Note: the PDK is modified. The flow below ran on IHP SG13G2 with a modified .lib file, in which the cells' delays, pin capacitances and power were randomly rescaled. The results are therefore not those of the original IHP SG13G2. The other PDK files (.lef, .gds, wire RC) are unchanged.

## src/rtl/cpu_types_pkg.sv

```systemverilog
// Shared CPU pipeline types: branch-table entry, branch prediction queue entry,
// and the branch resolve unit state encoding.
package cpu_types_pkg;

  localparam int unsigned BPQ_DEPTH = 4;

  typedef struct packed {
    logic [27:0] tag;
    logic [31:0] target;
    logic        valid;
  } branchentry_t;

  typedef struct packed {
    logic [31:0] pc;
    logic        taken;
    logic [31:0] target;
  } bpq_entry_t;

  typedef enum logic {
    RUN     = 1'b0,
    RECOVER = 1'b1
  } bru_state_t;

  function automatic logic [31:0] bru_redirect(input logic        taken,
                                               input logic [31:0] pc,
                                               input logic [31:0] target);
    return taken ? target : pc + 32'd4;
  endfunction

endpackage

```

## src/rtl/bp_queue.sv

```systemverilog
// In-order FIFO of outstanding branch predictions; clear dominates push/pop.
module bp_queue
  import cpu_types_pkg::*;
#(
  parameter int unsigned DEPTH = BPQ_DEPTH
) (
  input  logic       CLK,
  input  logic       RST,
  input  logic       i_push,
  input  logic       i_pop,
  input  logic       i_clear,
  input  bpq_entry_t i_wdata,
  output bpq_entry_t o_head,
  output logic       o_full,
  output logic       o_empty
);

  localparam int unsigned AW = $clog2(DEPTH);
  localparam logic [AW:0]   FULL_CNT = (AW+1)'(DEPTH);
  localparam logic [AW:0]   CNT_ONE  = (AW+1)'(1);
  localparam logic [AW-1:0] PTR_ONE  = AW'(1);

  bpq_entry_t    r_mem [DEPTH];
  logic [AW-1:0] r_wptr;
  logic [AW-1:0] r_rptr;
  logic [AW:0]   r_count;
  logic          w_push;
  logic          w_pop;

  assign o_full  = (r_count == FULL_CNT);
  assign o_empty = (r_count == '0);
  assign o_head  = r_mem[r_rptr];
  assign w_pop   = i_pop && !o_empty;
  // A pop frees a slot in the same cycle, so a full queue still accepts a push.
  assign w_push  = i_push && (!o_full || w_pop);

  always_ff @(posedge CLK) begin
    if (RST || i_clear) begin
      r_wptr  <= '0;
      r_rptr  <= '0;
      r_count <= '0;
    end else begin
      if (w_push) begin
        r_mem[r_wptr] <= i_wdata;
        r_wptr        <= r_wptr + PTR_ONE;
      end
      if (w_pop) r_rptr <= r_rptr + PTR_ONE;
      case ({w_push, w_pop})
        2'b10:   r_count <= r_count + CNT_ONE;
        2'b01:   r_count <= r_count - CNT_ONE;
        default: r_count <= r_count;
      endcase
    end
  end

endmodule

```

## src/rtl/branch_resolve_unit.sv

```systemverilog
// Resolves the oldest predicted branch, raises flush/redirect and branch-table update.
// Optional resolution statistics counters under `BRANCH_STATS_EN.
module branch_resolve_unit
  import cpu_types_pkg::*;
#(
  parameter int unsigned DEPTH = BPQ_DEPTH
) (
  input  logic        CLK,
  input  logic        RST,
  input  logic        pred_push,
  input  logic [31:0] pred_pc,
  input  logic        pred_taken,
  input  logic [31:0] pred_target,
  output logic        pred_full,
  input  logic        res_valid,
  input  logic [31:0] res_pc,
  input  logic        res_taken,
  input  logic [31:0] res_target,
  output logic        mispredict,
  output logic [31:0] redirect_pc,
  output logic        upd_wen,
  output logic [1:0]  upd_idx,
  output logic [27:0] upd_tag,
  output logic [31:0] upd_target,
  output logic        upd_valid,
  output logic        res_err,
  output logic [31:0] br_count,
  output logic [31:0] mp_count
);

  bru_state_t   r_state;
  bru_state_t   w_state_nxt;
  logic         w_res;
  logic         w_push_ok;
  logic         w_err;
  logic         w_head_taken;
  logic         w_mp;
  logic         w_upd_wen;
  bpq_entry_t   w_head;
  bpq_entry_t   w_wdata;
  logic         w_q_empty;
  branchentry_t w_upd;

  logic         r_mispredict;
  logic [31:0]  r_redirect_pc;
  logic         r_upd_wen;
  logic [1:0]   r_upd_idx;
  branchentry_t r_upd;
  logic         r_res_err;

  always_ff @(posedge CLK) begin
    if (RST) r_state <= RUN;
    else     r_state <= w_state_nxt;
  end

  always_comb begin
    w_state_nxt = r_state;
    case (r_state)
      RUN:     if (w_mp) w_state_nxt = RECOVER;
      RECOVER: w_state_nxt = RUN;
      default: w_state_nxt = RUN;
    endcase
  end

  always_comb begin
    w_res     = (r_state == RUN) && res_valid;
    w_push_ok = (r_state == RUN) && pred_push;
  end

  // A missing or mismatched head is handled as a not-taken prediction.
  always_comb begin
    w_err        = w_q_empty || (res_pc != w_head.pc);
    w_head_taken = !w_err && w_head.taken;
    w_mp         = w_res && (w_err || (w_head_taken != res_taken) ||
                   (w_head_taken && res_taken && (w_head.target != res_target)));
    w_upd_wen    = w_res && (res_taken || w_head_taken);
    w_upd        = '{tag: res_pc[31:4], target: res_target, valid: res_taken};
    w_wdata      = '{pc: pred_pc, taken: pred_taken, target: pred_target};
  end

  bp_queue #(.DEPTH(DEPTH)) u_queue (
    .CLK     (CLK),
    .RST     (RST),
    .i_push  (w_push_ok),
    .i_pop   (w_res),
    .i_clear (w_mp),
    .i_wdata (w_wdata),
    .o_head  (w_head),
    .o_full  (pred_full),
    .o_empty (w_q_empty)
  );

  always_ff @(posedge CLK) begin
    if (RST) begin
      r_mispredict  <= 1'b0;
      r_redirect_pc <= '0;
      r_upd_wen     <= 1'b0;
      r_upd_idx     <= '0;
      r_upd         <= '0;
      r_res_err     <= 1'b0;
    end else begin
      r_mispredict  <= w_mp;
      r_redirect_pc <= w_mp ? bru_redirect(res_taken, res_pc, res_target) : '0;
      r_upd_wen     <= w_upd_wen;
      r_upd_idx     <= w_upd_wen ? res_pc[3:2] : '0;
      r_upd         <= w_upd_wen ? w_upd : '0;
      r_res_err     <= w_res && w_err;
    end
  end

  assign mispredict  = r_mispredict;
  assign redirect_pc = r_redirect_pc;
  assign upd_wen     = r_upd_wen;
  assign upd_idx     = r_upd_idx;
  assign upd_tag     = r_upd.tag;
  assign upd_target  = r_upd.target;
  assign upd_valid   = r_upd.valid;
  assign res_err     = r_res_err;

`ifdef BRANCH_STATS_EN
  logic [31:0] r_br_count;
  logic [31:0] r_mp_count;

  always_ff @(posedge CLK) begin
    if (RST) begin
      r_br_count <= '0;
      r_mp_count <= '0;
    end else begin
      if (w_res && (r_br_count != '1)) r_br_count <= r_br_count + 32'd1;
      if (w_mp && (r_mp_count != '1))  r_mp_count <= r_mp_count + 32'd1;
    end
  end

  assign br_count = r_br_count;
  assign mp_count = r_mp_count;
`else
  assign br_count = '0;
  assign mp_count = '0;
`endif

endmodule

```

## config.mk

```make
export PLATFORM = ihp-sg13g2
export DESIGN_NAME = branch_resolve_unit
export DESIGN_NICKNAME = d
export VERILOG_FILES = /design/src/rtl/cpu_types_pkg.sv /design/src/rtl/bp_queue.sv /design/src/rtl/branch_resolve_unit.sv
export SDC_FILE = /design/constraint.sdc
export NUM_CORES = 1
export LEC_CHECK = 0
export ABC_AREA = 1
export BUFFER_PORTS_ARGS = -buffer_cell sg13g2_buf_2
export CAP_MARGIN = 20
export CORE_MARGIN = 25
export CORE_UTILIZATION = 50
export DETAILED_ROUTE_END_ITERATION = 7
export LIB_FILES = /design/modified/sg13g2_stdcell_typ_1p20V_25C.lib
export PLACE_DENSITY = 0.82
export SKIP_LAST_GASP = 1
export SYNTH_ARGS = -nofsm -noshare
export SYNTH_HDL_FRONTEND = slang
export SYNTH_HIERARCHICAL = 1
export SYNTH_SLANG_ARGS = --single-unit
```

## constraint.sdc

```tcl
create_clock -name CLK -period 4.4 [get_ports CLK]
set_input_delay 0.22 -clock CLK [delete_from_list [all_inputs] [get_ports CLK]]
set_output_delay 0.22 -clock CLK [all_outputs]
set_load 0.02 [all_outputs]
```

## ihp-sg13g2_excerpts/config.mk

```make
# Excerpt of ihp-sg13g2/config.mk
# The design's config.mk overrides what is set with ?=.
export DONT_USE_CELLS += \
sg13g2_lgcp_1 \
sg13g2_sighold \
sg13g2_slgcp_1 \
sg13g2_dfrbp_2
export MIN_ROUTING_LAYER    ?= Metal2
export MAX_ROUTING_LAYER    ?= Metal5
```

## ihp-sg13g2_excerpts/tech.lef

```lef
# Excerpt of ihp-sg13g2/lef/sg13g2_tech.lef
LAYER Metal1
  TYPE ROUTING ;
  DIRECTION HORIZONTAL ;
  PITCH 0.42 ;
  WIDTH 0.16 ;
END Metal1
LAYER Metal2
  TYPE ROUTING ;
  DIRECTION VERTICAL ;
  PITCH 0.48 ;
  WIDTH 0.20 ;
END Metal2
LAYER Metal3
  TYPE ROUTING ;
  DIRECTION HORIZONTAL ;
  PITCH 0.42 ;
  WIDTH 0.20 ;
END Metal3
LAYER Metal4
  TYPE ROUTING ;
  DIRECTION VERTICAL ;
  PITCH 0.48 ;
  WIDTH 0.20 ;
END Metal4
LAYER Metal5
  TYPE ROUTING ;
  DIRECTION HORIZONTAL ;
  PITCH 0.42 ;
  WIDTH 0.20 ;
END Metal5
# Excerpt of ihp-sg13g2/lef/sg13g2_stdcell.lef
SITE CoreSite
  CLASS CORE ;
  SIZE 0.48 BY 3.78 ;
END CoreSite
```

## ihp-sg13g2_excerpts/setRC.tcl

```tcl
# Excerpt of ihp-sg13g2/setRC.tcl
# kohm/um and pF/um, for estimates until the routed wires are extracted.
set_layer_rc -layer Metal2 -resistance 2.53519E-03 -capacitance 1.69121E-04
set_layer_rc -layer Metal3 -resistance 1.54329E-03 -capacitance 1.82832E-04
set_layer_rc -layer Metal4 -resistance 6.31424E-04 -capacitance 1.66454E-04
set_layer_rc -layer Metal5 -resistance 6.84051E-04 -capacitance 8.57431E-05
set_wire_rc -signal -resistance 2.07259E-03 -capacitance 1.73072E-04
set_wire_rc -clock -resistance 2.48603E-03 -capacitance 1.44812E-04
```

## ihp-sg13g2_excerpts/modified/cells.lib

```liberty
/* modified .lib: these are not the original PDK's values */
/* An excerpt, not the whole library; the values are the modified ones that the flow read. Cells:
   for some kinds of gate, the type with the most instances after synthesis of the first run. It
   also covers part of the worst setup path after synthesis of the first run. Some of that path's
   arcs have their delay table, with only the index points near the path's slews and loads. Where
   several tables fit an arc's edges, the slowest sets its delay; tables that set no delay on this
   path are left out. The other tables are samples, cut to their first index points. Everything else
   is left out. */
/* /design/modified/sg13g2_stdcell_typ_1p20V_25C.lib (modified) */
library (sg13g2_stdcell_typ_1p20V_25C) {
  delay_model : table_lookup;
  capacitive_load_unit (1,pf);
  leakage_power_unit : "1pW";
  time_unit : "1ns";
  voltage_unit : "1V";
  nom_voltage : 1.2;
  power_lut_template (POWER_7x7ds1) {
    variable_1 : input_transition_time;
    variable_2 : total_output_net_capacitance;
  }
  lu_table_template (TIMING_DELAY_7x7ds1) {
    variable_1 : input_net_transition;
    variable_2 : total_output_net_capacitance;
  }
  power_lut_template (passive_POWER_7x1ds1) {
    variable_1 : input_transition_time;
  }
  cell (sg13g2_a21oi_1) {
    area : 9.072;
    cell_leakage_power : 236.967;
    pin (Y) {
      direction : "output";
      function : "!((A1*A2)+B1)";
    }
    pin (A1) {
      direction : "input";
      capacitance : 0.00241114;
      rise_capacitance : 0.00238874;
      fall_capacitance : 0.00243354;
    }
    pin (A2) {
      direction : "input";
      capacitance : 0.00243959;
      rise_capacitance : 0.00247666;
      fall_capacitance : 0.00240253;
    }
    pin (B1) {
      direction : "input";
      capacitance : 0.00230263;
      rise_capacitance : 0.00235904;
      fall_capacitance : 0.00224623;
    }
  }
  cell (sg13g2_a22oi_1) {
    area : 10.8486;
    pin (Y) {
      direction : "output";
      function : "!((A1*A2)+(B1*B2))";
      timing () {
        related_pin : "A2";
        timing_sense : negative_unate;
        timing_type : combinational;
        when : "(A1 * B1)";
        cell_rise (TIMING_DELAY_7x7ds1) {
          index_1 ("0.0186, 0.0966");
          index_2 ("0.001, 0.0234");
          values ( \
            "0.0951567, 0.297864", \
            "0.141728, 0.350224" \
          );
        }
      }
    }
    pin (A1) {
      direction : "input";
      capacitance : 0.00248289;
      rise_capacitance : 0.00246446;
      fall_capacitance : 0.00250132;
    }
    pin (A2) {
      direction : "input";
      capacitance : 0.00247655;
      rise_capacitance : 0.00251765;
      fall_capacitance : 0.00243546;
    }
    pin (B1) {
      direction : "input";
      capacitance : 0.0024303;
      rise_capacitance : 0.00254004;
      fall_capacitance : 0.00232056;
    }
    pin (B2) {
      direction : "input";
      capacitance : 0.00241231;
      rise_capacitance : 0.00246303;
      fall_capacitance : 0.0023616;
    }
  }
  cell (sg13g2_and2_1) {
    area : 9.072;
    cell_leakage_power : 313.751;
    pin (X) {
      direction : "output";
      function : "(A*B)";
    }
    pin (A) {
      direction : "input";
      capacitance : 0.00256799;
      rise_capacitance : 0.00256981;
      fall_capacitance : 0.00256615;
    }
    pin (B) {
      direction : "input";
      capacitance : 0.00256148;
      rise_capacitance : 0.00261539;
      fall_capacitance : 0.00250757;
    }
  }
  cell (sg13g2_and4_1) {
    area : 14.5152;
    pin (X) {
      direction : "output";
      function : "(A*B*C*D)";
      timing () {
        related_pin : "A";
        timing_sense : positive_unate;
        timing_type : combinational;
        cell_rise (TIMING_DELAY_7x7ds1) {
          index_1 ("0.174, 0.3294");
          index_2 ("0.001, 0.0234");
          values ( \
            "0.2139, 0.321177", \
            "0.261, 0.370835" \
          );
        }
      }
    }
    pin (A) {
      direction : "input";
      capacitance : 0.00239347;
      rise_capacitance : 0.00237996;
      fall_capacitance : 0.00240697;
    }
    pin (B) {
      direction : "input";
      capacitance : 0.00252075;
      rise_capacitance : 0.00255556;
      fall_capacitance : 0.00248592;
    }
    pin (C) {
      direction : "input";
      capacitance : 0.0025161;
      rise_capacitance : 0.00256032;
      fall_capacitance : 0.00247188;
    }
    pin (D) {
      direction : "input";
      capacitance : 0.00252414;
      rise_capacitance : 0.00257789;
      fall_capacitance : 0.00247038;
    }
  }
  cell (sg13g2_buf_1) {
    area : 7.2576;
    cell_leakage_power : 155.547;
    pin (X) {
      direction : "output";
      function : "A";
      timing () {
        related_pin : "A";
        timing_sense : positive_unate;
        timing_type : combinational;
        cell_fall (TIMING_DELAY_7x7ds1) {
          index_1 ("0.0186, 0.0966, 0.174");
          index_2 ("0.001, 0.0234");
          values ( \
            "0.093803, 0.192046", \
            "0.152157, 0.253002", \
            "0.187649, 0.290966" \
          );
        }
      }
    }
    pin (A) {
      direction : "input";
      capacitance : 0.00174281;
      rise_capacitance : 0.0017654;
      fall_capacitance : 0.00172022;
    }
  }
  cell (sg13g2_dfrbpq_1) {
    area : 48.9888;
    cell_leakage_power : 1409.02;
    pin (Q) {
      direction : "output";
      function : "IQ";
      timing () {
        related_pin : "CLK";
        timing_sense : non_unate;
        timing_type : rising_edge;
        cell_fall (TIMING_DELAY_7x7ds1) {
          index_1 ("0.0186, 0.0966, 0.174");
          index_2 ("0.001, 0.0234");
          values ( \
            "0.194399, 0.263489", \
            "0.241786, 0.311035", \
            "0.273643, 0.342855" \
          );
        }
      }
    }
    pin (CLK) {
      direction : "input";
      capacitance : 0.00265889;
      rise_capacitance : 0.00285058;
      fall_capacitance : 0.00243526;
      internal_power () {
        rise_power (passive_POWER_7x1ds1) {
          index_1 ("0.0186, 0.0966, 0.174");
          values ( \
            "0.00751182, 0.00724914, 0.00726709" \
          );
        }
      }
    }
    pin (D) {
      direction : "input";
      capacitance : 0.00136284;
      rise_capacitance : 0.00135315;
      fall_capacitance : 0.00137253;
    }
    pin (RESET_B) {
      direction : "input";
      capacitance : 0.00488319;
      rise_capacitance : 0.00489273;
      fall_capacitance : 0.00487524;
    }
    ff (IQ,IQN) {
      clear : "RESET_B'";
      clocked_on : "CLK";
      next_state : "D";
    }
  }
  cell (sg13g2_inv_1) {
    area : 5.4432;
    cell_leakage_power : 105.845;
    pin (Y) {
      direction : "output";
      function : "!(A)";
    }
    pin (A) {
      direction : "input";
      capacitance : 0.00243733;
      rise_capacitance : 0.00248132;
      fall_capacitance : 0.00239335;
    }
  }
  cell (sg13g2_inv_4) {
    area : 10.8864;
    pin (Y) {
      direction : "output";
      function : "!(A)";
      timing () {
        related_pin : "A";
        timing_sense : negative_unate;
        timing_type : combinational;
        cell_rise (TIMING_DELAY_7x7ds1) {
          index_1 ("0.0186, 0.0966");
          index_2 ("0.001, 0.0936");
          values ( \
            "0.0253992, 0.128303", \
            "0.0472203, 0.192772" \
          );
        }
      }
    }
    pin (A) {
      direction : "input";
      capacitance : 0.00953793;
      rise_capacitance : 0.00970896;
      fall_capacitance : 0.00936683;
    }
  }
  cell (sg13g2_nand2_1) {
    area : 7.2576;
    cell_leakage_power : 109.682;
    pin (Y) {
      direction : "output";
      function : "!(A*B)";
      internal_power () {
        related_pin : "B";
        rise_power (POWER_7x7ds1) {
          index_1 ("0.0186, 0.0966, 0.174");
          index_2 ("0.001, 0.0234");
          values ( \
            "0.0013427, 0.00144426", \
            "0.0012377, 0.00135056", \
            "0.00131778, 0.00130811" \
          );
        }
      }
    }
    pin (A) {
      direction : "input";
      capacitance : 0.00227988;
      rise_capacitance : 0.00231284;
      fall_capacitance : 0.00224693;
    }
    pin (B) {
      direction : "input";
      capacitance : 0.00235271;
      rise_capacitance : 0.00244586;
      fall_capacitance : 0.00225956;
    }
  }
  cell (sg13g2_nand2_2) {
    area : 10.8864;
    pin (Y) {
      direction : "output";
      function : "!(A*B)";
      timing () {
        related_pin : "B";
        timing_sense : negative_unate;
        timing_type : combinational;
        cell_fall (TIMING_DELAY_7x7ds1) {
          index_1 ("0.174, 0.3294");
          index_2 ("0.001, 0.0468");
          values ( \
            "0.113869, 0.324742", \
            "0.140775, 0.408137" \
          );
        }
      }
    }
    pin (A) {
      direction : "input";
      capacitance : 0.00441738;
      rise_capacitance : 0.00449053;
      fall_capacitance : 0.00434423;
    }
    pin (B) {
      direction : "input";
      capacitance : 0.00451337;
      rise_capacitance : 0.00470232;
      fall_capacitance : 0.00432442;
    }
  }
  cell (sg13g2_nor2_1) {
    area : 7.2576;
    cell_leakage_power : 152.579;
    pin (Y) {
      direction : "output";
      function : "!(A+B)";
    }
    pin (A) {
      direction : "input";
      capacitance : 0.00304068;
      rise_capacitance : 0.00301218;
      fall_capacitance : 0.00306918;
    }
    pin (B) {
      direction : "input";
      capacitance : 0.00291906;
      rise_capacitance : 0.00299277;
      fall_capacitance : 0.00284534;
    }
  }
  cell (sg13g2_nor4_1) {
    area : 10.8864;
    pin (Y) {
      direction : "output";
      function : "!(A+B+C+D)";
      timing () {
        related_pin : "D";
        timing_sense : negative_unate;
        timing_type : combinational;
        cell_rise (TIMING_DELAY_7x7ds1) {
          index_1 ("0.0186, 0.0966, 0.174");
          index_2 ("0.001, 0.0234");
          values ( \
            "0.124744, 0.596197", \
            "0.167546, 0.64078", \
            "0.20079, 0.688209" \
          );
        }
      }
    }
    pin (A) {
      direction : "input";
      capacitance : 0.00298675;
      rise_capacitance : 0.0029524;
      fall_capacitance : 0.00302109;
    }
    pin (B) {
      direction : "input";
      capacitance : 0.003003;
      rise_capacitance : 0.00299387;
      fall_capacitance : 0.00301212;
    }
    pin (C) {
      direction : "input";
      capacitance : 0.00297233;
      rise_capacitance : 0.00298617;
      fall_capacitance : 0.00295848;
    }
    pin (D) {
      direction : "input";
      capacitance : 0.00283259;
      rise_capacitance : 0.00292446;
      fall_capacitance : 0.00274073;
    }
  }
  cell (sg13g2_o21ai_1) {
    area : 9.072;
    cell_leakage_power : 176.03;
    pin (Y) {
      direction : "output";
      function : "!((A1+A2)*B1)";
      timing () {
        related_pin : "A2";
        timing_sense : negative_unate;
        timing_type : combinational;
        cell_rise (TIMING_DELAY_7x7ds1) {
          index_1 ("0.0186, 0.0966");
          index_2 ("0.001, 0.0234");
          values ( \
            "0.0754441, 0.27911", \
            "0.113388, 0.32507" \
          );
        }
      }
      internal_power () {
        related_pin : "B1";
        rise_power (POWER_7x7ds1) {
          index_1 ("0.0186, 0.0966, 0.174");
          index_2 ("0.001, 0.0234, 0.039");
          values ( \
            "0.000880331, 0.00114729, 0.00114333", \
            "0.000800608, 0.0010246, 0.00104486", \
            "0.000877684, 0.000949406, 0.00102029" \
          );
        }
      }
    }
    pin (A1) {
      direction : "input";
      capacitance : 0.00229265;
      rise_capacitance : 0.00235564;
      fall_capacitance : 0.00222967;
    }
    pin (A2) {
      direction : "input";
      capacitance : 0.00227161;
      rise_capacitance : 0.00239873;
      fall_capacitance : 0.00214449;
    }
    pin (B1) {
      direction : "input";
      capacitance : 0.00218255;
      rise_capacitance : 0.00224374;
      fall_capacitance : 0.00212136;
    }
  }
  cell (sg13g2_or4_1) {
    area : 14.5152;
    cell_leakage_power : 224.637;
    pin (X) {
      direction : "output";
      function : "(A+B+C+D)";
      timing () {
        related_pin : "D";
        timing_sense : positive_unate;
        timing_type : combinational;
        cell_fall (TIMING_DELAY_7x7ds1) {
          index_1 ("0.0966, 0.174, 0.3294");
          index_2 ("0.001, 0.0234");
          values ( \
            "0.236538, 0.360186", \
            "0.270578, 0.394793", \
            "0.324849, 0.451296" \
          );
        }
      }
    }
    pin (A) {
      direction : "input";
      capacitance : 0.00219967;
      rise_capacitance : 0.00221087;
      fall_capacitance : 0.00218848;
    }
    pin (B) {
      direction : "input";
      capacitance : 0.00212258;
      rise_capacitance : 0.00215241;
      fall_capacitance : 0.00209275;
    }
    pin (C) {
      direction : "input";
      capacitance : 0.00209473;
      rise_capacitance : 0.00213806;
      fall_capacitance : 0.00205141;
    }
    pin (D) {
      direction : "input";
      capacitance : 0.00202495;
      rise_capacitance : 0.00211358;
      fall_capacitance : 0.00193631;
    }
  }
  cell (sg13g2_tiehi) {
    area : 7.2576;
    cell_leakage_power : 104.519;
    pin (L_HI) {
      direction : "output";
      function : "1";
    }
  }
  cell (sg13g2_xnor2_1) {
    area : 14.5152;
    cell_leakage_power : 475.231;
    pin (Y) {
      direction : "output";
      function : "!(A^B)";
      timing () {
        related_pin : "B";
        timing_sense : positive_unate;
        timing_type : combinational;
        when : "A";
        cell_rise (TIMING_DELAY_7x7ds1) {
          index_1 ("0.0186, 0.0966, 0.174");
          index_2 ("0.001, 0.0234, 0.039");
          values ( \
            "0.130698, 0.259, 0.341192", \
            "0.192636, 0.323831, 0.406787", \
            "0.233624, 0.366536, 0.449889" \
          );
        }
      }
    }
    pin (A) {
      direction : "input";
      capacitance : 0.00399147;
      rise_capacitance : 0.00401504;
      fall_capacitance : 0.00396791;
    }
    pin (B) {
      direction : "input";
      capacitance : 0.0036127;
      rise_capacitance : 0.00362782;
      fall_capacitance : 0.00359758;
    }
  }
}
```

# results with the modified .lib
-- After elaboration in Yosys (flattened, before gate mapping)
Memories as Yosys holds them, arrays and structs flattened. A register that Yosys moved wholly into a read port is not among the register bits.
Index checks and enable logic that the tools add are counted.
- $add $sub $neg: 5
- multipliers: 0
- divide/modulo/power cells: 0
- order comparisons: 0
- equality and inequality tests: 6
- shift-type cells: 0
- multiplexer cells: 9
- bitwise logic cells: 3
- reduce and logical (&&, ||, !) cells: 23
- operators by type and width (operator ; count):
    $ne A32 B32 Y1 ; 2
    $add A32 B3 Y32 const B ; 1
    $mux W32 ; 1
    $logic_and A1 B1 Y1 ; 10
    $logic_or A1 B1 Y1 ; 6
    $pmux W3 S2 ; 1
    $add A2 B1 Y2 const B ; 2
    $mux W1 ; 4
    $mux W2 ; 2
    $reduce_or A2 Y1 ; 2
    $add A3 B1 Y3 const B ; 1
    $eq A3 B3 Y1 const B ; 1
    $logic_not A1 Y1 ; 3
    $logic_not A3 Y1 ; 1
    $not A1 Y1 ; 3
    $sub A3 B1 Y3 const B ; 1
    $eq A2 B1 Y1 const B ; 1
    $eq A2 B2 Y1 const B ; 1
    $pmux W1 S2 ; 1
    $reduce_bool A2 Y1 ; 1
    $ne A1 B1 Y1 ; 1
- register bits after elaboration: 106
- latch bits: 0
- bits in writable memories: 260
- memory bits (read-only): 0
- bits of input ports: 134
- output and inout bits: 163
- word-level logic and storage cells: 59
- memories: 1
- memories (name ; depth ; bits a word ; read ports ; clocked after Yosys merged registers in ; write ports ; line ; text):
    u_queue.r_mem ; 4 ; 65 ; 1 ; 1 ; 1 ; bp_queue.sv:23 ; bpq_entry_t r_mem [DEPTH];

-- Logic depth before layout (Yosys ltp)
Gate-level depths: netlist of the first run.
- word-level depth: 11
- mapped depth: 24
- mapped depth without buffers: 18

-- Modules after synthesis
The synthesis of the first run kept the hierarchy.
- modules (own cells, without submodules) (module ; instances ; cells each ; area each (sq um) ; sequential area each (sq um)):
    bp_queue ; 1 ; 1340 ; 23731.7 ; 13178.0
    branch_resolve_unit ; 1 ; 593 ; 9102.5 ; 4849.9

-- Worst setup path after synthesis of the first run
Ideal clock, no wire load.
- path kind: flip-flop to flip-flop
- start: register with a tool-made name
- end: memory u_queue/r_mem[3][34] in the netlist's numbering
- library setup time: 0.167 ns
- arrival: 3.836 ns
- required time: 4.233 ns
- setup slack: 0.397 ns
- cell stages (with the launch flop): 23
- path buffers: 6
- period minus slack after synthesis: 4.003 ns
- cell sequence: dfrbpq_1 buf_1 inv_1 buf_2 buf_1 nand2_1 a22oi_1 xnor2_1 nand4_1 or4_1 nor4_1 and4_1 nand2_1 nor3_1 o21ai_1 nor2_2 nand2_2 inv_4 nand3_1 buf_8 buf_16 buf_8 o21ai_1
- RTL lines (what ; line):
    to (decl) ; bp_queue.sv:23

-- The excerpt's cells in the synthesized netlist of the first run
- instances and area (library cell ; count ; area (sq um)):
    dfrbpq_1 ; 368 ; 18027.9
    nand2_1 ; 328 ; 2380.5
    o21ai_1 ; 309 ; 2803.2
    a21oi_1 ; 154 ; 1397.1
    inv_1 ; 152 ; 827.4
    nand2_2 ; 133 ; 1447.9
    buf_1 ; 124 ; 899.9
    a22oi_1 ; 73 ; 791.9
    nor2_1 ; 58 ; 420.9
    xnor2_1 ; 30 ; 435.5
    nor4_1 ; 9 ; 98.0
    and2_1 ; 7 ; 63.5
    inv_4 ; 2 ; 21.8
    tiehi ; 2 ; 14.5
    and4_1 ; 1 ; 14.5
    or4_1 ; 1 ; 14.5
    other types (14) ; 182 ; 3175.2
    total ; 1933 ; 32834.3

-- Slew, load and delay along the worst setup path after synthesis of the first run
Ideal clock, no wire load.
- path kind: flip-flop to flip-flop
- launch clock arrival: 0.0000 ns
- arc by arc (library cell ; pins ; transitions ; input slew (ns) ; load capacitance (pF) ; arc delay (ns)):
    dfrbpq_1 ; CLK to Q ; rise to fall ; 0.0000 ; 0.0017 ; 0.1853
    buf_1 ; A to X ; fall to fall ; 0.0209 ; 0.0095 ; 0.1330
    inv_1 ; A to Y ; fall to rise ; 0.0700 ; 0.0074 ; 0.0848
    buf_2 ; A to X ; rise to rise ; 0.0719 ; 0.0179 ; 0.1920
    buf_1 ; A to X ; rise to rise ; 0.0883 ; 0.0231 ; 0.2578
    nand2_1 ; A to Y ; rise to fall ; 0.1832 ; 0.0024 ; 0.1218
    a22oi_1 ; A2 to Y ; fall to rise ; 0.0892 ; 0.0036 ; 0.1617
    xnor2_1 ; B to Y ; rise to rise ; 0.1237 ; 0.0025 ; 0.2157
    nand4_1 ; C to Y ; rise to fall ; 0.1315 ; 0.0019 ; 0.1943
    or4_1 ; D to X ; fall to fall ; 0.1248 ; 0.0027 ; 0.2586
    nor4_1 ; D to Y ; fall to rise ; 0.0596 ; 0.0024 ; 0.1763
    and4_1 ; A to X ; rise to rise ; 0.2025 ; 0.0041 ; 0.2375
    nand2_1 ; A to Y ; rise to fall ; 0.0597 ; 0.0051 ; 0.0982
    nor3_1 ; C to Y ; fall to rise ; 0.0817 ; 0.0024 ; 0.1539
    o21ai_1 ; A2 to Y ; rise to fall ; 0.1503 ; 0.0107 ; 0.1578
    nor2_2 ; B to Y ; fall to rise ; 0.1107 ; 0.0186 ; 0.2102
    nand2_2 ; B to Y ; rise to fall ; 0.1844 ; 0.0094 ; 0.1549
    inv_4 ; A to Y ; fall to rise ; 0.0941 ; 0.0092 ; 0.0593
    nand3_1 ; A to Y ; rise to fall ; 0.0466 ; 0.0065 ; 0.1408
    buf_8 ; A to X ; fall to fall ; 0.1313 ; 0.0189 ; 0.2096
    buf_16 ; A to X ; fall to fall ; 0.0480 ; 0.1162 ; 0.1740
    buf_8 ; A to X ; fall to fall ; 0.0680 ; 0.0214 ; 0.1671
    o21ai_1 ; A2 to Y ; fall to rise ; 0.0450 ; 0.0014 ; 0.0915
- arrival: 3.8361 ns
- required time: 4.2335 ns
- setup slack: 0.3974 ns

# results with the modified .lib
==> results.tsv, run 1 <==
stage	metric	value	unit
clock_network	H-tree levels	3	
global_route	GRT Resource Usage Total	11.7	%
power	Flop pwr share	53.1	%
min_path	Min-Delay Path Class	primary input to flip-flop	
power	Logic pwr share	13.9	%
logic_synthesis	ys flop type	dfrbpq_1	
global_route	vias in the first global route	16100	
setup_path	crit path cell chain	inv_8 > buf_8 > buf_2 > buf_1 > nand2_1 > a22oi_1 > xor2_1 > or4_1 > nor4_2 > and4_1 > nand2_2 > nor3_2 > o21ai_1 > nor2_2 > nand2_2 > inv_4 > nand3_1 > buf_8 > buf_16 > buf_16 > o21ai_1	
clock_network	clk buf depth	3	
min_path	worst hold path stage count	2	
sta	max-slew violation count	0	
logic_synthesis	Mapped Avg Cell Area	17.0	sq um
setup_path	slowest cell on the critical path	or4_1	
logic_synthesis	synthesis-stage register bit count	368	
layout	area grow syn2layout	42.9	%
layout	ANT cells	0	
layout	Layout Cells excl Fill	2874	
power	NetSw	1710	uW
sta	crit path time final	5400	ps
sta	unrepaired setup endpoints after global routing	yes	
global_route	largest net degree at the start of global routing	9	
clock_network	CTS Root Cell	buf_8	
placed_design	dpl cell area	37600	sq um
logic_synthesis	simple-gate share of the synthesized area	16.2	%
layout	Multi-input gate area	11500	sq um
drt	DRC Markers	0	
power	switching portion of total power	25.6	%
layout	Post-layout nets	3008	
power	Power Dens Cells	142	nW/um^2
logic_synthesis	largest family of logic cells by synthesized area	simple AND/OR/NAND/NOR gates	
clock_network	Skew-Pair Late Insertion Delay	620	ps
logic_synthesis	dominant cell type by area after synthesis	dfrbpq_1	
placed_design	IO buf count	232	
sta	Period Utilization, post-route	123	%
layout	Final Cell Area	46900	sq um
clock_network	Reg clk slew, reported paths	60	ps
drt	drt pass-1 iters	5	
drt	Routed Antenna Nets	0	
clock_network	Sink Count	368	
floorplan	number of tapcells	0	
power	Lkg Pwr	2.91	uW
global_route	first-pass GRT wire length	125	mm
logic_synthesis	most frequent cell after synthesis	dfrbpq_1	
logic_synthesis	synth warn	4	
logic_synthesis	xor-xnor portion of the synthesized cell area	2.21	%
sta	pins over their fanout limit	0	
power	Max IR drop VDD	3.53	mV
logic_synthesis	Synth cell types	30	
sta	fmax	185	MHz
sta	Rel. slew slack	78.5	%
placed_design	detailed-placement wirelength estimate	68.2	mm
drt	post-DR wirelength/cell	37.3	microns
run_status	outcome	complete, but fails checks	
power	clock network power share	32.9	%
sta	hold_ws	19.3	ps
layout	share of layout cells above drive strength 1	26.5	%
logic_synthesis	Synth top area share	54.9	%
setup_path	startpoint types	flip-flop	
drt	vias	18700	
floorplan	Placeable Area	64700	sq um
floorplan	die area	93800	sq um
setup_path	CP required	4810	ps
global_route	initial antenna violation count	0	
setup_path	R2R cell count	21	
drt	drt total wl	107	mm
logic_synthesis	Cells after Synth	1933	
setup_path	Crit. End Element	flip-flop	
power	cell-internal power	4970	uW
drt	vias per cell	6.52	
run_status	failing checks	negative setup slack	
floorplan	FP Rows	67	
logic_synthesis	mux contribution to synthesized area	0	%
logic_synthesis	Syn Std Cell Area	32800	sq um
drt	First DRT Iteration DRCs	2110	
setup_path	Worst Setup Path Type	flip-flop to flip-flop	
placed_design	GP Congestion	0.566	
job	number of max-cap violations	0	
placed_design	placed cell count	2709	
floorplan	Die Y	306	microns
logic_synthesis	most instantiated cells after synthesis	dfrbpq_1 (368), nand2_1 (328), o21ai_1 (309), a21oi_1 (154), inv_1 (152)	
clock_network	total CTS buffers	55	
logic_synthesis	compound-gate portion of the synthesized area	15.4	%
setup_path	Worst EP arrival	5810	ps
sta	Final WS setup	-997	ps
logic_synthesis	synth top area cells	dfrbpq_1 (55%), o21ai_1 (8.5%), nand2_1 (7.3%)	
floorplan	initial core utilization	50.8	%
logic_synthesis	sequential area share after synthesis	54.9	%
floorplan	I/O pin cnt	297	
clock_network	CTS tree	done	
global_route	GRT overflow	0	
sta	Worst-Margin Slew	539	ps
sta	# setup viols final	366	
layout	fin util	72.5	%
setup_path	Crit path largest cell delay	390	ps
layout	Filler Cells Inserted	2353	
setup_path	crit-path max FO	8	
placed_design	Place WS	-810	ps
floorplan	DIE WIDTH	306	microns
sta	Final Hold Vio Count	0	
layout	register area	18000	sq um
sta	worst clock skew	11.4	ps
==> final cells by class <==
cell class                 count  area share, %
inverter                     156           1.89
sequential                   368           38.4
multi-input combinational   1217           24.6
timing repair buffer         644           23.3
clock buffer                  57           5.09
tie                          432           6.68
==> power groups by stage <==
stage / Sequential, uW / Combinational, uW / Clock [uW]
after floorplan: 3520 / 411 / 0
after global placement: 3540 / 649 / 0
after detailed placement: 3550 / 682 / 0
after CTS: 3510 / 746 / 2140
after global routing: 3560 / 1000 / 2290
final: 3550 / 931 / 2200
==> critical path, delay by kind of cell (launching register included) <==
| family | cells | cell delay [ps] |
|---|---|---|
| buf+inv | 8 | 1650 |
| flops | 1 | 330 |
| simple gates | 9 | 2280 |
| compound gates | 3 | 670 |
| xor+xnor | 1 | 240 |
==> per-layer routing <==
| metal | wire [microns] | part of all wire [%] | up-vias | GRT usage, % |
|---|---|---|---|---|
| Metal5 | 453 | 0.42 | - | 0.0512 |
| Metal4 | 16300 | 15 | 64 | 1.65 |
| Metal3 | 38100 | 36 | 1802 | 16.5 |
| Metal2 | 52200 | 49 | 8807 | 30.2 |
| Metal1 | - | - | 8064 | - |
==> cell families after synthesis <==
family / Yosys count
AOI/OAI and AO/OA: 540
other: 3
and+or+nand+nor: 627
DFF: 368
xor gates and xnor gates: 50
buffers and inverters: 345
==> stage by stage <==
stage                     total power [uW]  TNS [ps]
final                                 6680   -243570
after global routing                  6860   -280900
after CTS                             6400     -7230
after detailed placement              4240   -208650
after global placement                4190   -205940
after floorplan                       3940         0
==> sequential cells by signal (all words and copies together) (netlist names), named ones only <==
| register | cells |
|---|---|
| u_queue/r_mem | 260 |
| redirect_pc | 32 |
| upd_target | 32 |
| upd_tag | 28 |
| u_queue/r_count | 3 |
| u_queue/r_rptr | 2 |
| u_queue/r_wptr | 2 |
| upd_idx | 2 |
| mispredict | 1 |
| r_state | 1 |
| res_err | 1 |
| upd_valid | 1 |
| upd_wen | 1 |
==> cell usage in the layout (no fill, tap or decap), drive strengths merged <==
master,n
buf,625
tielo,64
o21ai,309
nor3,6
nor4,9
and4,1
nand4,15
xnor2,30
a21oi,154
nor2b,32
or4,1
xor2,20
nand2,461
a22oi,73
dlygate4sd3,76
and2,7
inv,156
nor2,62
nand2b,17
a221oi,4
dfrbpq,368
tiehi,368
nand3,16
==> path summary, 6_finish.rpt <==
kind / endpoint / slack [ps] / start
hold / removal: upd_target[31]$_SDFF_PP0_ / 20 / res_target[31]
setup reg to reg: u_queue/r_mem[2][27]$_DFFE_PP_ / -1000 / flip-flop
setup / recovery: u_queue/r_mem[2][27]$_DFFE_PP_ / -1000 / flip-flop
hold reg to reg: u_queue/r_mem[2][0]$_DFFE_PP_ / 390 / u_queue/r_mem[2][0]$_DFFE_PP_
==> repair_timing <==
action                                  in CTS  in global routing
hold buffers                                74                  2
pin swaps                                   15                 45
endpoints found under the setup margin     359                353
hold endpoints to repair                   195                  2
gates resized for setup                    184                388
cloned                                       0                  0
setup buffers                               12                 23
No activity file was read; power rests on OpenSTA's default activity.
==> run 2, diff against run 1 <==
--- a/config.mk
+++ b/config.mk
@@ -9,10 +9,10 @@
 export BUFFER_PORTS_ARGS = -buffer_cell sg13g2_buf_2
 export CAP_MARGIN = 20
 export CORE_MARGIN = 25
-export CORE_UTILIZATION = 50
+export CORE_UTILIZATION = 57
 export DETAILED_ROUTE_END_ITERATION = 7
 export LIB_FILES = /design/modified/sg13g2_stdcell_typ_1p20V_25C.lib
-export PLACE_DENSITY = 0.82
+export PLACE_DENSITY = 0.91
 export SKIP_LAST_GASP = 1
 export SYNTH_ARGS = -nofsm -noshare
 export SYNTH_HDL_FRONTEND = slang
# results with the modified .lib
==> results.tsv, run 2 (same netlist as run 1, synthesis figures left out) <==
stage	metric	value	unit	change
floorplan	FP Rows	63		-6.0%
floorplan	Placeable Area	57000	sq um	-12%
setup_path	slowest cell on the critical path	nand4_1		
setup_path	Worst EP arrival	7050	ps	+1240 ps
floorplan	DIE WIDTH	290	microns	-5.3%
layout	Layout Cells excl Fill	2919		+1.6%
sta	max-slew violation count	0		unchanged
floorplan	initial core utilization	57.6	%	+6.8 points
run_status	failing checks	negative setup slack		
sta	Final Hold Vio Count	0		unchanged
drt	drt total wl	144	mm	+35%
placed_design	dpl cell area	37600	sq um	+0.10%
job	number of max-cap violations	0		unchanged
drt	post-DR wirelength/cell	49.5	microns	+33%
layout	Final Cell Area	48500	sq um	+3.4%
drt	First DRT Iteration DRCs	3849		+82%
layout	Post-layout nets	3052		+1.5%
drt	drt pass-1 iters	5		unchanged
global_route	largest net degree at the start of global routing	9		unchanged
placed_design	IO buf count	232		unchanged
sta	Rel. slew slack	76.2	%	-2.2 points
drt	vias	22000		+17%
sta	unrepaired setup endpoints after global routing	yes		
drt	DRC Markers	0		unchanged
setup_path	Worst Setup Path Type	flip-flop to flip-flop		
setup_path	CP required	4750	ps	-60 ps
sta	worst clock skew	47.2	ps	+35.8 ps
layout	area grow syn2layout	47.6	%	
layout	most frequent cells in the layout	tiehi (368), dfrbpq_1 (366), o21ai_1 (309)		
placed_design	detailed-placement wirelength estimate	67.8	mm	-0.53%
drt	WL Metal3	48.1	mm	+26%
sta	final setup TNS	-673670	ps	-430110 ps
power	Power Dens Cells	146	nW/um^2	+2.2%
sta	pins over their fanout limit	0		unchanged
floorplan	Die Y	290	microns	-5.3%
floorplan	I/O pin cnt	297		unchanged
clock_network	CTS Root Cell	buf_8		
setup_path	crit-path max FO	8		unchanged
clock_network	total CTS buffers	55		unchanged
global_route	vias in the first global route	18900		+17%
placed_design	placed cell count	2712		+0.11%
layout	Top reg by flops	u_queue/r_mem		
sta	Worst-Margin Slew	596	ps	+56.3 ps
sta	# setup viols final	368		+0.55%
clock_network	Skew-Pair Late Insertion Delay	660	ps	+40 ps
drt	vias per cell	7.53		+16%
sta	crit path time final	6690	ps	+1300 ps
power	Lkg Pwr	2.04	uW	-30%
global_route	GRT Resource Usage Total	17.4	%	+5.7 points
sta	Final WS setup	-2290	ps	-1300 ps
setup_path	crit path cell chain	buf_4 > buf_2 > a21oi_1 > a22oi_1 > xnor2_1 > nand4_1 > or4_1 > nor4_2 > and4_2 > nand2_2 > nor3_2 > o21ai_1 > nor2_2 > nand2_2 > inv_4 > nand3_1 > buf_8 > buf_16 > buf_16 > o21ai_1		
setup_path	reg2reg setup slack	-2290	ps	-1300 ps
layout	share of layout cells above drive strength 1	30.4	%	+4.0 points
clock_network	Sink Count	368		unchanged
drt	DR WL Metal4	37.0	mm	+130%
setup_path	startpoint types	flip-flop		
power	Max IR drop VDD	2.37	mV	-33%
drt	wire length on Metal2	57.9	mm	+11%
setup_path	Top delay family on crit path	simple AND/OR/NAND/NOR gates		
setup_path	Crit. End Element	flip-flop		
run_status	outcome	complete, but fails checks		
clock_network	Reg clk slew, reported paths	60	ps	about the same
sta	Period Utilization, post-route	152	%	+29 points
setup_path	crit path buf inv count	6		-2
global_route	GRT overflow	0		unchanged
drt	Routed Antenna Nets	0		unchanged
global_route	first-pass GRT wire length	163	mm	+31%
layout	Largest register FFs	260		unchanged
placed_design	GP Congestion	0.590		+4.3%
clock_network	clk buf depth	3		unchanged
global_route	initial antenna violation count	1		+1
floorplan	number of tapcells	0		unchanged
clock_network	CTS tree	done		
power	Design Power	7060	uW	+5.7%
floorplan	die area	84100	sq um	-10%
setup_path	Crit path largest cell delay	590	ps	+200 ps
sta	fmax	149	MHz	-19%
clock_network	H-tree levels	3		unchanged
layout	commonest non-fill, non-tap cell in the layout	tiehi		
min_path	Min-Delay Path Class	primary input to flip-flop		
run 2: changes by cell type in the layout (fill, tap and decap cells not counted), moves of 16 or more:
cell     change
nand2_2     +35
buf_1       +16
nor2_2      +35
nor2_1      -35
buf_16      +24
nand2_1     -35
run 2: final timing paths:
path | depth (start not counted) | from | endpoint
max | 20 | flip-flop | u_queue/r_mem[1][2]$_DFFE_PP_
min reg2reg | 2 | u_queue/r_mem[0][9]$_DFFE_PP_ | u_queue/r_mem[0][9]$_DFFE_PP_
min | 2 | res_target[1] | upd_target[1]$_SDFF_PP0_
max reg2reg | 20 | flip-flop | u_queue/r_mem[1][2]$_DFFE_PP_
run 2: stage by stage:
stage	worst slack [ps]	util, %	hold WS [ps]
after floorplan	397	-	303
after global placement	-357	66.0	366
after detailed placement	-627	66.0	373
after CTS	-213	78.7	-7.18
after global routing	-2270	85.0	-19.1
final	-2290	85.0	10.3
run 2: final cells by class:
type,instances,area (sq um)
Timing Repair Buffer,688,12100
Multi-Input combinational cell,1217,11900
Inverter,156,940
Antenna cell,1,5.44
Sequential cell,368,18000
Fill cell,1340,8560
Clock buffer,57,2390
Tie cell,432,3140
run 2: metal layers:
metal | share of wire, % | up-vias | GRT usage, %
Metal1 | - | 8130 | -
Metal2 | 40 | 10200 | 43.3
Metal3 | 33 | 3333 | 21.6
Metal4 | 26 | 273 | 7.76
Metal5 | 0.92 | - | 0.109
run 2: what timing repair did:
item,in CTS,in global routing
hold buffers,80,5
endpoints found under the setup margin,345,367
setup buffers,27,54
gates resized for setup,347,403
endpoints found under the hold margin,204,8
pin swaps,33,55
run 2: report_power, final:
group          internal (uW)  switching [uW]
logic                    357             785
registers               3380             212
clock network           1260            1060
==> run 3, diff against run 2 <==
--- a/config.mk
+++ b/config.mk
@@ -9,10 +9,10 @@
 export BUFFER_PORTS_ARGS = -buffer_cell sg13g2_buf_2
 export CAP_MARGIN = 20
 export CORE_MARGIN = 25
-export CORE_UTILIZATION = 57
+export CORE_UTILIZATION = 30
 export DETAILED_ROUTE_END_ITERATION = 7
 export LIB_FILES = /design/modified/sg13g2_stdcell_typ_1p20V_25C.lib
-export PLACE_DENSITY = 0.91
+export PLACE_DENSITY = 0.57
 export SKIP_LAST_GASP = 1
 export SYNTH_ARGS = -nofsm -noshare
 export SYNTH_HDL_FRONTEND = slang
# results with the modified .lib
==> results.tsv, run 3 (same netlist as run 1, synthesis figures left out) <==
stage	metric	value	unit	change
power	Design Power	6600	uW	-6.6%
setup_path	CP required	4750	ps	about the same
sta	hold_ws	55.0	ps	+44.8 ps
layout	register area	18000	sq um	unchanged
run_status	outcome	complete, but fails checks		
sta	Final WS setup	-270	ps	+2020 ps
sta	pins over their fanout limit	0		unchanged
global_route	first-pass GRT wire length	125	mm	-23%
setup_path	Crit. End Element	flip-flop		
global_route	initial antenna violation count	1		unchanged
power	Lkg Pwr	7.86	uW	+290%
drt	DR WL Metal4	2.06	mm	-94%
layout	fin util	40.2	%	-45 points
layout	commonest non-fill, non-tap cell in the layout	tiehi		
layout	area grow syn2layout	32.8	%	
run_status	failing checks	negative setup slack		
drt	Top Metal Used	Metal5		
clock_network	H-tree levels	3		unchanged
placed_design	GP Congestion	0.562		-4.8%
placed_design	IO buf count	232		unchanged
floorplan	Die Y	381	microns	+31%
global_route	GRT overflow	0		unchanged
layout	Top reg by flops	u_queue/r_mem		
sta	Worst-Margin Slew	644	ps	+48.5 ps
floorplan	FP Rows	87		+38%
floorplan	die area	145000	sq um	+72%
clock_network	Skew-Pair Late Insertion Delay	540	ps	-120 ps
layout	Post-layout nets	2951		-3.3%
layout	Largest register FFs	260		unchanged
floorplan	Placeable Area	109000	sq um	+90%
layout	most frequent cells in the layout	tiehi (368), dfrbpq_1 (366), nand2_1 (323)		
global_route	GRT Resource Usage Total	7.84	%	-9.6 points
floorplan	I/O pin cnt	297		unchanged
drt	drt pass-1 iters	4		-1
global_route	vias in the first global route	15600		-17%
layout	Layout Cells excl Fill	2817		-3.5%
clock_network	CTS tree	done		
floorplan	number of tapcells	0		unchanged
setup_path	crit-path max FO	8		unchanged
clock_network	clk buf depth	3		unchanged
clock_network	CTS Root Cell	buf_16		
clock_network	Sink Count	368		unchanged
sta	Period Utilization, post-route	106	%	-46 points
drt	DRC Markers	0		unchanged
setup_path	Worst EP arrival	5020	ps	-2030 ps
clock_network	Reg clk slew, reported paths	50	ps	about the same
floorplan	DIE WIDTH	381	microns	+31%
placed_design	placed cell count	2706		-0.22%
drt	drt total wl	89.8	mm	-38%
sta	Final Hold Vio Count	0		unchanged
drt	vias	15100		-31%
sta	unrepaired setup endpoints after global routing	yes		
sta	crit path time final	4670	ps	-2020 ps
min_path	Min-Delay Path Class	primary input to flip-flop		
layout	Multi-input gate area	11200	sq um	-5.5%
global_route	largest net degree at the start of global routing	9		unchanged
sta	# setup viols final	263		-29%
clock_network	total CTS buffers	55		unchanged
drt	wire length on Metal2	44.9	mm	-23%
floorplan	initial core utilization	30.2	%	-27 points
sta	fmax	214	MHz	+43%
power	Power Dens Cells	151	nW/um^2	+3.9%
drt	post-DR wirelength/cell	31.9	microns	-36%
sta	worst clock skew	14.0	ps	-33.2 ps
layout	share of layout cells above drive strength 1	22.8	%	-7.7 points
sta	max-slew violation count	0		unchanged
placed_design	detailed-placement wirelength estimate	73.6	mm	+8.5%
layout	ANT cells	0		-1
drt	vias per cell	5.37		-29%
drt	Routed Antenna Nets	0		unchanged
setup_path	Worst Setup Path Type	flip-flop to flip-flop		
setup_path	startpoint types	flip-flop		
layout	Filler Cells Inserted	6706		+400%
drt	WL Metal3	42.7	mm	-11%
power	Max IR drop VDD	4.07	mV	+72%
sta	Rel. slew slack	74.3	%	-1.9 points
job	number of max-cap violations	0		unchanged
drt	First DRT Iteration DRCs	920		-76%
placed_design	Place WS	-1190	ps	-560 ps
[run 3: cell types whose count changed in the layout (fill, tap and decap cells not counted), sizes merged]
| cell | previous run | this run |
|---|---|---|
| dlygate4sd3 | 85 | 24 |
| antennanp | 1 | 0 |
| buf | 660 | 620 |
[run 3: power by group]
part / switching, uW / internal [uW] / total, uW
Combinational: 504 / 273 / 778
Clock: 929 / 1360 / 2300
Sequential: 132 / 3390 / 3520
Total: 1560 / 5020 / 6600
[run 3: worst paths after layout]
path	startpoint	endpoint	slack (ps)	depth (start not counted)
max	flip-flop	u_queue/r_mem[2][15]$_DFFE_PP_	-270	19
min	pred_pc[9]	u_queue/r_mem[2][42]$_DFFE_PP_	60	3
max reg2reg	flip-flop	u_queue/r_mem[2][15]$_DFFE_PP_	-270	19
min reg2reg	u_queue/r_mem[0][13]$_DFFE_PP_	u_queue/r_mem[0][13]$_DFFE_PP_	390	2
[run 3: stage by stage]
step	instance area [sq um]	setup TNS [ps]
after CTS	41900	-34910
final	43600	-48870
after global routing	43600	-141340
after floorplan	36000	0
after global placement	37600	-270830
after detailed placement	37600	-284380
[run 3: routing by layer]
layer	up-vias	GRT usage, %
Metal5	-	0
Metal4	13	0.134
Metal3	313	13.8
Metal2	6873	17.7
Metal1	7937	-
[run 3: repair_timing]
item | 4_1_cts | 5_1_grt
setup buffers | 20 | 16
hold buffers | 19 | 5
hold endpoints to repair | 27 | 5
pin swaps | 30 | 38
gates resized for setup | 199 | 137
setup endpoints to repair | 303 | 349
cloned | 0 | 0
[run 3: final cells by class]
class	count	area share (%)
inverters	156	2.01
repair buffers	587	17.8
tie cells	432	7.19
flip-flops and latches	368	41.3
clock buffers	57	5.93
multi-input cells	1217	25.8
[run 3: critical path, cell delays in order (launching register included)]
cell      delay (ps)
dfrbpq_2         280
buf_8            200
buf_8            170
buf_4            200
a21oi_1          130
a22oi_1          160
xnor2_1          260
nand3_1          310
nor4_2           380
nand4_1          550
nor3_2           260
o21ai_1          180
nor2_2           150
nand2_2          140
inv_4             60
nand3_1          260
buf_8            320
buf_16           180
buf_1            140
o21ai_1          140
